Note: the PDK is modified. The flow below ran on IHP SG13G2 with a modified .lib file, in which the cells' delays, pin capacitances and power were randomly rescaled. The results are therefore not those of the original IHP SG13G2. The other PDK files (.lef, .gds, wire RC) are unchanged.

==> config.mk <==
export PLATFORM = ihp-sg13g2
export DESIGN_NAME = fault_inject_seq
export DESIGN_NICKNAME = d
export VERILOG_FILES = /design/src/rtl/fault_pkg.sv /design/src/rtl/fault_apply.sv /design/src/rtl/fault_inject_seq.sv
export SDC_FILE = /design/constraint.sdc
export NUM_CORES = 1
export LEC_CHECK = 0
export ABC_AREA = 1
export BUFFER_PORTS_ARGS = -buffer_cell sg13g2_buf_2
export CORE_UTILIZATION = 56
export DETAILED_ROUTE_END_ITERATION = 16
export HOLD_SLACK_MARGIN = 0.05
export LIB_FILES = /design/modified/sg13g2_stdcell_typ_1p20V_25C.lib
export PLACE_DENSITY = 0.83
export SLEW_MARGIN = 5
export SYNTH_ARGS = -nofsm -noshare
export SYNTH_HDL_FRONTEND = slang
export SYNTH_SLANG_ARGS = --single-unit
==> constraint.sdc <==
create_clock -name clk -period 1.4 [get_ports clk]
set_clock_uncertainty 0.05 [all_clocks]
set_input_delay 0.28 -clock clk [delete_from_list [all_inputs] [get_ports clk]]
set_output_delay 0.28 -clock clk [all_outputs]
set_load 0.02 [all_outputs]
==> src/rtl/fault_pkg.sv <==
// ---- fault_pkg: shared fault and sequencer types for fault_inject_seq (rev 1.0) ----
`default_nettype none

package fault_pkg;

  typedef enum logic [1:0] {
    NONE = 2'b00,
    SA0  = 2'b01,
    SA1  = 2'b10,
    FLIP = 2'b11
  } fault_type_t;

  typedef enum logic [1:0] {
    IDLE   = 2'b00,
    WAIT   = 2'b01,
    INJECT = 2'b10
  } state_t;

endpackage

`default_nettype wire

==> src/rtl/fault_apply.sv <==
// ---- fault_apply: combinational single-bit corruption of a data word (rev 1.0) ----
`default_nettype none

module fault_apply
  import fault_pkg::*;
#(
  parameter int WIDTH = 8,
  localparam int LOC_W = $clog2(WIDTH)
) (
  input  logic [WIDTH-1:0] data,
  input  logic [LOC_W-1:0] loc,
  input  fault_type_t      ftype,
  output logic [WIDTH-1:0] out
);

  logic [WIDTH-1:0] mask;

  // An out-of-range loc matches no bit, so the mask is empty and data passes through.
  for (genvar i = 0; i < WIDTH; i++) begin : g_sel
    assign mask[i] = (loc == LOC_W'(i));
  end

  always_comb begin
    out = data;
    case (ftype)
      SA0:     out = data & ~mask;
      SA1:     out = data | mask;
      FLIP:    out = data ^ mask;
      default: out = data;
    endcase
  end

endmodule

`default_nettype wire

==> src/rtl/fault_inject_seq.sv <==
// ---- fault_inject_seq: delayed, timed single-bit fault injection on a registered stream (rev 1.0) ----
`default_nettype none

module fault_inject_seq
  import fault_pkg::*;
#(
  parameter int WIDTH = 8,
  parameter int CNT_W = 8,
  localparam int LOC_W = $clog2(WIDTH)
) (
  input  logic             clk,
  input  logic             reset,
  input  logic             cfg_valid,
  output logic             cfg_ready,
  input  logic [LOC_W-1:0] cfg_loc,
  input  logic [1:0]       cfg_type,
  input  logic [CNT_W-1:0] cfg_delay,
  input  logic [CNT_W-1:0] cfg_dur,
  input  logic             abort,
  input  logic             din_valid,
  input  logic [WIDTH-1:0] din,
  output logic             dout_valid,
  output logic [WIDTH-1:0] dout,
  output logic             busy,
  output logic             inj_active,
  output logic [15:0]      inj_count
);

  state_t           state, state_nx;
  logic [CNT_W-1:0] cnt, cnt_nx;
  logic [LOC_W-1:0] loc_q;
  fault_type_t      type_q;
  logic [CNT_W-1:0] dur_q;
  logic             load;
  logic [WIDTH-1:0] din_f;

  assign cfg_ready  = (state == IDLE);
  assign busy       = (state != IDLE);
  assign inj_active = (state == INJECT);
  assign load       = cfg_valid & cfg_ready;

  always_comb begin
    state_nx = state;
    cnt_nx   = cnt;
    case (state)
      IDLE: begin
        if (load && (cfg_type != 2'b00)) begin
          if (cfg_delay == '0) begin
            state_nx = INJECT;
            cnt_nx   = cfg_dur;
          end else begin
            state_nx = WAIT;
            cnt_nx   = cfg_delay;
          end
        end
      end
      WAIT: begin
        if (abort) begin
          state_nx = IDLE;
        end else if (cnt == CNT_W'(1)) begin
          state_nx = INJECT;
          cnt_nx   = dur_q;
        end else begin
          cnt_nx = cnt - CNT_W'(1);
        end
      end
      INJECT: begin
        // A zero duration never counts down; only abort or reset leaves.
        if (abort) begin
          state_nx = IDLE;
        end else if (dur_q != '0) begin
          if (cnt == CNT_W'(1)) begin
            state_nx = IDLE;
          end else begin
            cnt_nx = cnt - CNT_W'(1);
          end
        end
      end
      default: state_nx = IDLE;
    endcase
  end

  always_ff @(posedge clk) begin
    if (!reset) begin
      state     <= IDLE;
      cnt       <= '0;
      loc_q     <= '0;
      type_q    <= NONE;
      dur_q     <= '0;
      inj_count <= '0;
    end else begin
      state <= state_nx;
      cnt   <= cnt_nx;
      if (load) begin
        loc_q     <= cfg_loc;
        type_q    <= fault_type_t'(cfg_type);
        dur_q     <= cfg_dur;
        inj_count <= '0;
      end else if (inj_active && din_valid && (inj_count != 16'hFFFF)) begin
        inj_count <= inj_count + 16'd1;
      end
    end
  end

  fault_apply #(.WIDTH(WIDTH)) u_apply (
    .data  (din),
    .loc   (loc_q),
    .ftype (type_q),
    .out   (din_f)
  );

  always_ff @(posedge clk) begin
    if (!reset) begin
      dout_valid <= 1'b0;
      dout       <= '0;
    end else begin
      dout_valid <= din_valid;
      if (din_valid) begin
        dout <= inj_active ? din_f : din;
      end
    end
  end

endmodule

`default_nettype wire

==> ihp-sg13g2_excerpts/config.mk <==
# Excerpt of ihp-sg13g2/config.mk
# A value set with ?= is a default, which the design's own settings replace.
export DONT_USE_CELLS += \
sg13g2_lgcp_1 \
sg13g2_sighold \
sg13g2_slgcp_1 \
sg13g2_dfrbp_2
export IO_PLACER_V ?= Metal2
export IO_PLACER_H ?= Metal3
export MIN_ROUTING_LAYER    ?= Metal2
export MAX_ROUTING_LAYER    ?= Metal5
==> ihp-sg13g2_excerpts/tech.lef <==
# Excerpt of ihp-sg13g2/lef/sg13g2_tech.lef
LAYER Metal2
  TYPE ROUTING ;
  DIRECTION VERTICAL ;
  PITCH 0.48 ;
  WIDTH 0.20 ;
END Metal2
LAYER Metal3
  TYPE ROUTING ;
  DIRECTION HORIZONTAL ;
  PITCH 0.42 ;
  WIDTH 0.20 ;
END Metal3
LAYER Metal4
  TYPE ROUTING ;
  DIRECTION VERTICAL ;
  PITCH 0.48 ;
  WIDTH 0.20 ;
END Metal4
LAYER Metal5
  TYPE ROUTING ;
  DIRECTION HORIZONTAL ;
  PITCH 0.42 ;
  WIDTH 0.20 ;
END Metal5
# Excerpt of ihp-sg13g2/lef/sg13g2_stdcell.lef
SITE CoreSite
  CLASS CORE ;
  SIZE 0.48 BY 3.78 ;
END CoreSite
==> ihp-sg13g2_excerpts/setRC.tcl <==
# Excerpt of ihp-sg13g2/setRC.tcl
# Resistance in kohm and capacitance in pF, per um of wire. Final timing uses extracted values instead.
set_layer_rc -layer Metal2 -resistance 2.53519E-03 -capacitance 1.69121E-04
set_layer_rc -layer Metal3 -resistance 1.54329E-03 -capacitance 1.82832E-04
set_layer_rc -layer Metal4 -resistance 6.31424E-04 -capacitance 1.66454E-04
set_layer_rc -layer Metal5 -resistance 6.84051E-04 -capacitance 8.57431E-05
set_wire_rc -signal -resistance 2.07259E-03 -capacitance 1.73072E-04
set_wire_rc -clock -resistance 2.48603E-03 -capacitance 1.44812E-04
==> ihp-sg13g2_excerpts/modified/cells.lib <==
/* modified .lib (not the original values) */
/* Excerpt of the modified library that the flow read. Cells: for some kinds of gate, the type with
   the most instances after synthesis. Some cells of the worst setup path after layout are included.
   Some of that path's arcs have their delay table, with only the index points near the path's slews
   and loads. The other tables are samples, cut to their first index points. Other cells, attributes
   and tables are omitted. */
/* /design/modified/sg13g2_stdcell_typ_1p20V_25C.lib (modified) */
library (sg13g2_stdcell_typ_1p20V_25C) {
  delay_model : table_lookup;
  capacitive_load_unit (1,pf);
  leakage_power_unit : "1pW";
  time_unit : "1ns";
  voltage_unit : "1V";
  nom_voltage : 1.2;
  power_lut_template (POWER_7x7ds1) {
    variable_1 : input_transition_time;
    variable_2 : total_output_net_capacitance;
  }
  lu_table_template (TIMING_DELAY_7x7ds1) {
    variable_1 : input_net_transition;
    variable_2 : total_output_net_capacitance;
  }
  power_lut_template (passive_POWER_7x1ds1) {
    variable_1 : input_transition_time;
  }
  cell (sg13g2_a21oi_1) {
    area : 9.072;
    cell_leakage_power : 98.4502;
    pin (Y) {
      direction : "output";
      function : "!((A1*A2)+B1)";
      timing () {
        related_pin : "A1";
        timing_sense : negative_unate;
        timing_type : combinational;
        cell_rise (TIMING_DELAY_7x7ds1) {
          index_1 ("0.0186, 0.0966, 0.174");
          index_2 ("0.001, 0.0234");
          values ( \
            "0.0473793, 0.18049", \
            "0.0733743, 0.213274", \
            "0.087604, 0.240837" \
          );
        }
      }
    }
    pin (A1) {
      direction : "input";
      capacitance : 0.00334545;
    }
    pin (A2) {
      direction : "input";
      capacitance : 0.00338493;
    }
    pin (B1) {
      direction : "input";
      capacitance : 0.0031949;
    }
  }
  cell (sg13g2_and3_1) {
    area : 12.7008;
    cell_leakage_power : 234.659;
    pin (X) {
      direction : "output";
      function : "(A*B*C)";
      timing () {
        related_pin : "A";
        timing_sense : positive_unate;
        timing_type : combinational;
        cell_rise (TIMING_DELAY_7x7ds1) {
          index_1 ("0.0186, 0.0966");
          index_2 ("0.001, 0.0234");
          values ( \
            "0.0548392, 0.10096", \
            "0.074237, 0.120669" \
          );
        }
      }
    }
    pin (A) {
      direction : "input";
      capacitance : 0.00235822;
    }
    pin (B) {
      direction : "input";
      capacitance : 0.0023384;
    }
    pin (C) {
      direction : "input";
      capacitance : 0.00234591;
    }
  }
  cell (sg13g2_buf_1) {
    area : 7.2576;
    cell_leakage_power : 153.341;
    pin (X) {
      direction : "output";
      function : "A";
      timing () {
        related_pin : "A";
        timing_sense : positive_unate;
        timing_type : combinational;
        cell_rise (TIMING_DELAY_7x7ds1) {
          index_1 ("0.0186, 0.0966");
          index_2 ("0.001, 0.0234, 0.039");
          values ( \
            "0.0362817, 0.08418, 0.11599", \
            "0.0605712, 0.108936, 0.140799" \
          );
        }
      }
    }
    pin (A) {
      direction : "input";
      capacitance : 0.00276134;
    }
  }
  cell (sg13g2_dfrbpq_1) {
    area : 48.9888;
    cell_leakage_power : 403.308;
    pin (Q) {
      direction : "output";
      function : "IQ";
    }
    pin (CLK) {
      direction : "input";
      capacitance : 0.00240962;
      internal_power () {
        rise_power (passive_POWER_7x1ds1) {
          index_1 ("0.0186, 0.0966");
          values ( \
            "0.00872697, 0.0084218" \
          );
        }
      }
    }
    pin (D) {
      direction : "input";
      capacitance : 0.00123507;
    }
    pin (RESET_B) {
      direction : "input";
      capacitance : 0.00442539;
    }
    ff (IQ,IQN) {
      clear : "RESET_B'";
      clocked_on : "CLK";
      next_state : "D";
    }
  }
  cell (sg13g2_dfrbpq_2) {
    area : 50.8032;
    pin (Q) {
      direction : "output";
      function : "IQ";
      timing () {
        related_pin : "CLK";
        timing_sense : non_unate;
        timing_type : rising_edge;
        cell_rise (TIMING_DELAY_7x7ds1) {
          index_1 ("0.0186, 0.0966");
          index_2 ("0.001, 0.0468");
          values ( \
            "0.162455, 0.232068", \
            "0.198877, 0.268481" \
          );
        }
      }
    }
    pin (CLK) {
      direction : "input";
      capacitance : 0.00241778;
    }
    pin (D) {
      direction : "input";
      capacitance : 0.00123825;
    }
    pin (RESET_B) {
      direction : "input";
      capacitance : 0.00446373;
    }
    ff (IQ,IQN) {
      clear : "RESET_B'";
      clocked_on : "CLK";
      next_state : "D";
    }
  }
  cell (sg13g2_inv_1) {
    area : 5.4432;
    cell_leakage_power : 54.8128;
    pin (Y) {
      direction : "output";
      function : "!(A)";
    }
    pin (A) {
      direction : "input";
      capacitance : 0.00260938;
    }
  }
  cell (sg13g2_inv_2) {
    area : 7.2576;
    pin (Y) {
      direction : "output";
      function : "!(A)";
      timing () {
        related_pin : "A";
        timing_sense : negative_unate;
        timing_type : combinational;
        cell_fall (TIMING_DELAY_7x7ds1) {
          index_1 ("0.0186, 0.0966, 0.174");
          index_2 ("0.001, 0.0468, 0.078");
          values ( \
            "0.0181679, 0.0752502, 0.111464", \
            "0.035929, 0.123111, 0.162792", \
            "0.0451103, 0.158749, 0.205393" \
          );
        }
      }
    }
    pin (A) {
      direction : "input";
      capacitance : 0.00516414;
    }
  }
  cell (sg13g2_nand2_1) {
    area : 7.2576;
    cell_leakage_power : 95.8698;
    pin (Y) {
      direction : "output";
      function : "!(A*B)";
      internal_power () {
        related_pin : "B";
        rise_power (POWER_7x7ds1) {
          index_1 ("0.0186, 0.0966, 0.174");
          index_2 ("0.001, 0.0234");
          values ( \
            "0.00163043, 0.00175375", \
            "0.00150292, 0.00163996", \
            "0.00160016, 0.00158842" \
          );
        }
      }
    }
    pin (A) {
      direction : "input";
      capacitance : 0.00245304;
    }
    pin (B) {
      direction : "input";
      capacitance : 0.0025314;
    }
  }
  cell (sg13g2_nand3_1) {
    area : 9.072;
    pin (Y) {
      direction : "output";
      function : "!(A*B*C)";
      timing () {
        related_pin : "A";
        timing_sense : negative_unate;
        timing_type : combinational;
        cell_fall (TIMING_DELAY_7x7ds1) {
          index_1 ("0.0186, 0.0966");
          index_2 ("0.001, 0.0234");
          values ( \
            "0.0333865, 0.136985", \
            "0.0527597, 0.164982" \
          );
        }
      }
    }
    pin (A) {
      direction : "input";
      capacitance : 0.0024478;
    }
    pin (B) {
      direction : "input";
      capacitance : 0.00255807;
    }
    pin (C) {
      direction : "input";
      capacitance : 0.00253229;
    }
  }
  cell (sg13g2_nor2_1) {
    area : 7.2576;
    cell_leakage_power : 122.727;
    pin (Y) {
      direction : "output";
      function : "!(A+B)";
      internal_power () {
        related_pin : "B";
        rise_power (POWER_7x7ds1) {
          index_1 ("0.0186, 0.0966");
          index_2 ("0.001, 0.0234");
          values ( \
            "0.00268379, 0.00318576", \
            "0.00258356, 0.00288144" \
          );
        }
      }
    }
    pin (A) {
      direction : "input";
      capacitance : 0.003588;
    }
    pin (B) {
      direction : "input";
      capacitance : 0.00344449;
    }
  }
  cell (sg13g2_nor3_1) {
    area : 9.072;
    pin (Y) {
      direction : "output";
      function : "!(A+B+C)";
      timing () {
        related_pin : "C";
        timing_sense : negative_unate;
        timing_type : combinational;
        cell_fall (TIMING_DELAY_7x7ds1) {
          index_1 ("0.0186, 0.0966, 0.174");
          index_2 ("0.001, 0.0234, 0.039");
          values ( \
            "0.0155117, 0.0476495, 0.0692328", \
            "0.0308252, 0.0776379, 0.10119", \
            "0.0388767, 0.0999616, 0.127623" \
          );
        }
      }
    }
    pin (A) {
      direction : "input";
      capacitance : 0.00355296;
    }
    pin (B) {
      direction : "input";
      capacitance : 0.00356627;
    }
    pin (C) {
      direction : "input";
      capacitance : 0.00342054;
    }
  }
  cell (sg13g2_o21ai_1) {
    area : 9.072;
    cell_leakage_power : 206.423;
    pin (Y) {
      direction : "output";
      function : "!((A1+A2)*B1)";
      timing () {
        related_pin : "A1";
        timing_sense : negative_unate;
        timing_type : combinational;
        cell_rise (TIMING_DELAY_7x7ds1) {
          index_1 ("0.0186, 0.0966");
          index_2 ("0.001, 0.0234, 0.039");
          values ( \
            "0.0474575, 0.158775, 0.234999", \
            "0.0676973, 0.181783, 0.258207" \
          );
        }
      }
    }
    pin (A1) {
      direction : "input";
      capacitance : 0.00350641;
    }
    pin (A2) {
      direction : "input";
      capacitance : 0.00347422;
    }
    pin (B1) {
      direction : "input";
      capacitance : 0.00333802;
    }
  }
  cell (sg13g2_or4_1) {
    area : 14.5152;
    cell_leakage_power : 179.958;
    pin (X) {
      direction : "output";
      function : "(A+B+C+D)";
      timing () {
        related_pin : "A";
        timing_sense : positive_unate;
        timing_type : combinational;
        cell_rise (TIMING_DELAY_7x7ds1) {
          index_1 ("0.0186, 0.0966, 0.174");
          index_2 ("0.001, 0.0234, 0.039");
          values ( \
            "0.0412055, 0.0836865, 0.110639", \
            "0.0674843, 0.109872, 0.136834", \
            "0.0856434, 0.128784, 0.155648" \
          );
        }
      }
    }
    pin (A) {
      direction : "input";
      capacitance : 0.00225143;
    }
    pin (B) {
      direction : "input";
      capacitance : 0.00217252;
    }
    pin (C) {
      direction : "input";
      capacitance : 0.00214402;
    }
    pin (D) {
      direction : "input";
      capacitance : 0.00207259;
    }
  }
  cell (sg13g2_tiehi) {
    area : 7.2576;
    cell_leakage_power : 52.2595;
    pin (L_HI) {
      direction : "output";
      function : "1";
    }
  }
  cell (sg13g2_xnor2_1) {
    area : 14.5152;
    cell_leakage_power : 247.354;
    pin (Y) {
      direction : "output";
      function : "!(A^B)";
      timing () {
        related_pin : "A";
        timing_sense : non_unate;
        timing_type : combinational;
        cell_rise (TIMING_DELAY_7x7ds1) {
          index_1 ("0.0186, 0.0966");
          index_2 ("0.001, 0.0234, 0.039");
          values ( \
            "0.0462367, 0.158453, 0.234895", \
            "0.0696471, 0.185796, 0.262547" \
          );
        }
      }
    }
    pin (A) {
      direction : "input";
      capacitance : 0.00680237;
    }
    pin (B) {
      direction : "input";
      capacitance : 0.00615686;
    }
  }
}
The following results are with the modified .lib, not the original.
=== After elaboration in Yosys (flattened, before gate mapping) ===
Cells that the tools add are included.

* Register bits after elaboration: 48
* Input port bits: 34
* Logic and storage cells: 69

* $add $sub $neg: 2
* Eq/ne operators: 22
* Mux-type cells: 18
* Bitwise gates (word level): 6
* Reductions and logical operators: 13

{| class="wikitable"
|+ Operators by type and width
! operator !! number
|-
| 2-to-1 mux 8 bit || 8
|-
| case mux 8 bit (3 select lines) || 2
|-
| adder 16 x 1 -> 16 bit (second input constant) || 1
|-
| != test 16 bit (second input constant) || 1
|-
| 2-to-1 mux 2 bit || 7
|-
| equality test 3 bit (second input constant) || 4
|-
| bitwise AND 8 bit || 1
|-
| equality test 8 x 1 -> 1 bit (second input constant) || 1
|-
| logical NOT 8 bit || 1
|-
| NOT 8 bit || 1
|-
| bitwise OR 8 bit || 1
|-
| nonzero test 8 bit || 1
|-
| subtractor 8 x 1 -> 8 bit (second input constant) || 1
|-
| bitwise XOR 8 bit || 1
|-
| equality test 2 bit (second input constant) || 3
|-
| equality test 3 x 2 -> 1 bit (second input constant) || 2
|-
| != test 2 bit (second input constant) || 3
|-
| != test 3 x 2 -> 1 bit (second input constant) || 2
|-
| case mux 2 bit (3 select lines) || 1
|-
| AND reduction 6 bit || 1
|-
| equality test 2 x 1 -> 1 bit (second input constant) || 2
|-
| != test 2 x 1 -> 1 bit (second input constant) || 2
|-
| AND reduction 4 bit || 1
|-
| nonzero test 2 bit || 2
|-
| other kinds (9) || 11
|}

=== Longest topological paths before layout ===
* Depth after elaboration: 5
* Mapped depth: 13
* Mapped depth without buffers: 12

=== Modules after synthesis ===
Synthesis repeated with hierarchy kept, for this count alone.

* Cells, all modules: 423
* Area total of the unflattened synthesis: 5473.9 um2

{| class="wikitable"
|+ Modules (own cells, without submodules)
! module !! times used !! cells each !! area each (um2) !! seq. area each (um2)
|-
| fault_inject_seq || 1 || 371 || 5062.1 || 2351.5
|-
| fault_apply || 1 || 52 || 411.9 || 0.0
|}

=== Least setup slack after synthesis ===
No wires, ideal clock.

* Path type: register to register
* From: register inj_count[0]
* To: register inj_count[3]
* Library setup time: 111 ps
* Data arrival time: 1140 ps
* Required time: 1239 ps
* Setup slack: 99 ps
* Cell stages (with the launch flop): 14
* Clock period less this slack: 1301 ps
* Cells stage by stage: dfrbpq_1 nand2_2 nor3_2 nand3_1 nor3_2 nand3_1 nor3_2 nand3_1 nor3_2 nor2_2 buf_8 nand2_2 nand2_2 nor2_2

* Word-level cells in the longest chain between the ends: 2
* Elaborated cells between the ends (all ways): 3
* Those cells by class: 1 x add/sub; 1 x eq/ne; 1 x reduce/logical

{| class="wikitable"
|+ RTL lines
! element !! line !! source
|-
| start, declared || fault_inject_seq.sv:26 || <nowiki>output logic [15:0] inj_count</nowiki>
|-
| start signal, assigned || fault_inject_seq.sv:100 || <nowiki>inj_count <= inj_count + 16'd1;</nowiki>
|-
| branches (longest 2 deep; another with adder 16 x 1 -> 16 bit) || -- ||
|}

Parallel ways; which one is timed is not known.
A chain may end at the register's enable or synchronous reset.

=== Final worst setup path ===
* From: register inj_count[2]
* To: register inj_count[10]

The elaborated chain is that of the path after synthesis.

=== Use of the excerpt's cells after synthesis ===
{| class="wikitable"
|+ Cells by type
! cell !! number !! area (um2)
|-
| nor2_1 || 66 || 479.0
|-
| inv_1 || 54 || 293.9
|-
| dfrbpq_1 || 48 || 2351.5
|-
| nand2_1 || 45 || 326.6
|-
| a21oi_1 || 35 || 317.5
|-
| o21ai_1 || 31 || 281.2
|-
| nand3_1 || 24 || 217.7
|-
| nor3_1 || 21 || 190.5
|-
| xnor2_1 || 7 || 101.6
|-
| buf_1 || 7 || 50.8
|-
| or4_1 || 2 || 29.0
|-
| and3_1 || 2 || 25.4
|-
| inv_2 || 2 || 14.5
|-
| tiehi || 1 || 7.3
|-
| other types (14) || 51 || 587.3
|-
| all cells || 396 || 5273.9
|}

=== Worst setup path after layout, arc by arc ===
Extracted parasitics: loads include the wires, and delays are computed at the effective capacitance, not at the whole load.

* Path type: register to register
* Clock arrival at the launching flip-flop: 0.1638 ns

{| class="wikitable"
|+ Arcs
! cell !! pins !! transitions !! wire delay to the input (ns) !! input slew (ns) !! fanout !! output load (pF) !! cell delay (ns) !! output arrival (ns)
|-
| dfrbpq_2 || CLK to Q || rise to rise || 0.0000 || 0.0290 || 4 || 0.0209 || 0.1974 || 0.3612
|-
| inv_2 || A to Y || rise to fall || 0.0003 || 0.0528 || 2 || 0.0141 || 0.0460 || 0.4075
|-
| nor3_2 || A to Y || fall to rise || 0.0002 || 0.0340 || 2 || 0.0128 || 0.0830 || 0.4907
|-
| nand3_1 || A to Y || rise to fall || 0.0002 || 0.0741 || 2 || 0.0128 || 0.1047 || 0.5956
|-
| nor3_2 || B to Y || fall to rise || 0.0001 || 0.0986 || 2 || 0.0085 || 0.0806 || 0.6763
|-
| nand3_1 || A to Y || rise to fall || 0.0001 || 0.0608 || 2 || 0.0127 || 0.1002 || 0.7766
|-
| nor3_2 || B to Y || fall to rise || 0.0002 || 0.0982 || 2 || 0.0080 || 0.0790 || 0.8558
|-
| nand3_1 || A to Y || rise to fall || 0.0001 || 0.0589 || 1 || 0.0121 || 0.0969 || 0.9528
|-
| nor3_2 || B to Y || fall to rise || 0.0002 || 0.0935 || 2 || 0.0146 || 0.0976 || 1.0506
|-
| buf_1 || A to X || rise to rise || 0.0002 || 0.0825 || 1 || 0.0070 || 0.0690 || 1.1197
|-
| buf_1 || A to X || rise to rise || 0.0001 || 0.0286 || 6 || 0.0300 || 0.1005 || 1.2203
|-
| nor3_1 || C to Y || rise to fall || 0.0005 || 0.0933 || 1 || 0.0054 || 0.0393 || 1.2600
|-
| nor2_1 || B to Y || fall to rise || 0.0000 || 0.0288 || 1 || 0.0044 || 0.0381 || 1.2981
|-
| nor2_1 || B to Y || rise to fall || 0.0000 || 0.0373 || 1 || 0.0045 || 0.0235 || 1.3217
|}

* Data arrival time: 1.3217 ns
* Required time: 1.4084 ns
* Setup slack: 0.0867 ns

The following results are with the modified .lib, not the original.
==> out/metrics.cfg <==
[die]
nWellTaps = 0
die_height_um = 132
pin_count = 62
fp.dieW_um = 132
fp.dieArea_um2 = 17400
floorplan.initialDensity = 0.579
rows = 25
core_um2 = 9120

[placement]
dp_slack_ns = 0.0393
io_buffer_count = 61
place_hpwl_mm = 8.97
place_congestion = 0.559

[timing]
fanout_violations = 0
fmax_ghz = 0.761
setup_viol = 0
drv_slew = 0
hold_viol_final = 0
setup_slack_ns = 0.0867
min_period_ns = 1.31
relSlewSlack = 0.915
layout_worst_path_cycle_share = 0.938
worst_pin_slew_ns = 0.213
finalSetupTns_ns = 0

[pwr]
ir_worst_vdd_mv = 11.8
pwr-share-seq = 0.527
clockPowerShare = 0.131
p_leak_uw = 0.191
p_sw_uw = 1250
p_sw_frac = 0.352
fin_total_pwr_uw = 3560
p_comb_frac = 0.342
powerDensity_nw_per_um2 = 551
intPower_uw = 2310

[grt]
grt-ovfl-total = 0
grtUsageTotal = 0.0913
antenna_found_initial = 0
grt_pass1_wl_mm = 18.0
grt_max_degree = 9
grt_pass1_vias = 2961

[layout]
final_nets = 573
layout-drive-gt1-share = 0.171
syn2layout_area_growth_pct = 22.5
diodes = 0

[job]
cap_violations = 0

[critical_path]
critPathKind = register to register
worstPathRequired_ns = 1.41
cp.arrival_ns = 1.32
cp_max_fo = 6
start_kind = register
end_kind = register

[clock_tree]
cts_hold_buf = 0
cts_tree = done
clockBufferDepth = 2
clk_latency_ns = 0.17
cts_made_buffers = 9
clk_pin_slew_ns = 0.03
h-tree-depth = 3
cts_sinks = 48
root_buffer = buf_4

[drt]
drc_errors = 0
drt_iter0_markers = 346
wl_metal4_um = 537
viasPerCell = 5.67
drtAntennaViolNets = 0
wire_per_inst_um = 21.1
route.metal3.wl_mm = 4.64
first_pass_iters = 4
metal2Wirelength_mm = 6.15
dr_total_vias = 3044
drt_wl_total_mm = 11.3

[synth]
synth_top_cells_by_area = dfrbpq_1 (45%), nor2_1 (9.1%), nand2_1 (6.2%)
netlist.area_leader.share = 0.446
yosysWarnings = 1
ys_ff_latch = 48
yosysTopAreaCell = dfrbpq_1
ys_types = 28
ys_seq_area_frac = 0.446
syn_inst = 396
syn_area_um2 = 5270
syn_area_per_cell_um2 = 13.3

[status]
status = finished, final reports clean

[min_path]
holdCritPathClass = input pin to register

## power groups by stage
| stage | clock, µW | sequential [µW] | combinational (µW) |
|---|---|---|---|
| final | 467 | 1880 | 1220 |
| after global routing | 533 | 1900 | 1380 |
| after CTS | 490 | 1870 | 1190 |
| after detailed placement | 0 | 1890 | 1180 |
| after global placement | 0 | 1880 | 1130 |
| after floorplan | 0 | 1860 | 865 |
## worst max-delay path, cell delays in order, from the launching register on
cell and delay [ns]:
dfrbpq_2 0.20, inv_2 0.05, nor3_2 0.08, nand3_1 0.10, nor3_2 0.08, nand3_1 0.10, nor3_2 0.08, nand3_1 0.10
nor3_2 0.10, buf_1 0.07, buf_1 0.10, nor3_1 0.04, nor2_1 0.04, nor2_1 0.02
## layout make-up
cell class	count	area (µm²)
Multi-Input combinational cell	279	2490
Clock buffer	9	131
Inverter	57	319
Fill cell	463	2660
Timing Repair Buffer	96	809
Tie cell	48	348
Sequential cell	48	2360
## synth_stat cells
| cell type | number |
|---|---|
| dfrbpq_1 | 48 |
| nor2_2 | 3 |
| nor2b_2 | 2 |
| buf_8 | 1 |
| inv_4 | 1 |
| buf_2 | 3 |
| nor2b_1 | 3 |
| nand2_1 | 45 |
| tiehi | 1 |
| inv_2 | 2 |
| and3_1 | 2 |
| buf_1 | 7 |
| xnor2_1 | 7 |
| nand3_1 | 24 |
| nand2_2 | 5 |
| nor3_1 | 21 |
| a21oi_1 | 35 |
| nand3b_1 | 1 |
| o21ai_1 | 31 |
| nand4_1 | 3 |
| nor2_1 | 66 |
| a22oi_1 | 14 |
| nor4_1 | 4 |
| a221oi_1 | 3 |
| nor3_2 | 4 |
| nand2b_1 | 4 |
| or4_1 | 2 |
| inv_1 | 54 |
## sequential cells by signal, summed over array words and instances (netlist names)
register    count
inj_count      16
cnt             8
state           2
dout            8
dout_valid      1
loc_q           3
dur_q           8
type_q          2
## metal layers
| metal | track usage | share of wire | vias up |
|---|---|---|---|
| Metal1 | - | - | 1588 |
| Metal5 | 0 | 0 | - |
| Metal2 | 0.246 | 0.54 | 1351 |
| Metal3 | 0.130 | 0.41 | 105 |
| Metal4 | 0.00542 | 0.047 | 0 |
## cells by family after synthesis
group / synth area share
AO/OA/AOI/OAI: 0.151
XOR/XNOR: 0.0193
AND/OR/NAND/NOR: 0.303
other: 0.00138
buffers and inverters: 0.0798
flip-flops: 0.446
## through the flow
step	instance area, µm²	std cells	util	hold WS, ns
CTS	6360	524	0.698	0.193
global route	6460	537	0.709	0.185
finish	6460	537	0.709	0.198
global placement	6220	514	0.682	0.227
detailed placement	6220	514	0.682	0.234
floorplan	5620	443	-	0.234
## layout by cell type, fill, tap and decap left out
master,n
o21ai_1,31
tiehi,48
buf_2,62
and3_1,2
nor3_1,21
xnor2_1,7
a221oi_1,3
nand3b_1,1
nand2b_1,4
dfrbpq_2,4
nand4_1,3
nor2_2,3
buf_4,9
dfrbpq_1,44
buf_1,34
nor2b_2,2
inv_2,2
inv_4,1
nor2b_1,3
nor2_1,66
nand3_1,24
a21oi_1,35
nand2_2,5
inv_1,54
nor3_2,4
a22oi_1,14
or4_1,2
nor4_1,4
nand2_1,45
## final timing paths
path	startpoint	endpoint	slack [ns]	cells after the start
worst max register to register	inj_count[2]	inj_count[10]	0.09	13
worst max-delay path	inj_count[2]	inj_count[10]	0.09	13
worst min register to register	inj_count[3]	inj_count[3]	0.24	2
worst min-delay path	cfg_type[0]	type_q[0]	0.20	3
## repair_timing
action                                  4_1_cts  5_1_grt
gates resized for setup                       0        4
gates cloned                                  0        0
endpoints found under the setup margin        1       12
setup buffers                                 1       13
pin swaps                                     0        4
Note: power is estimated with default switching activity, not from simulation.
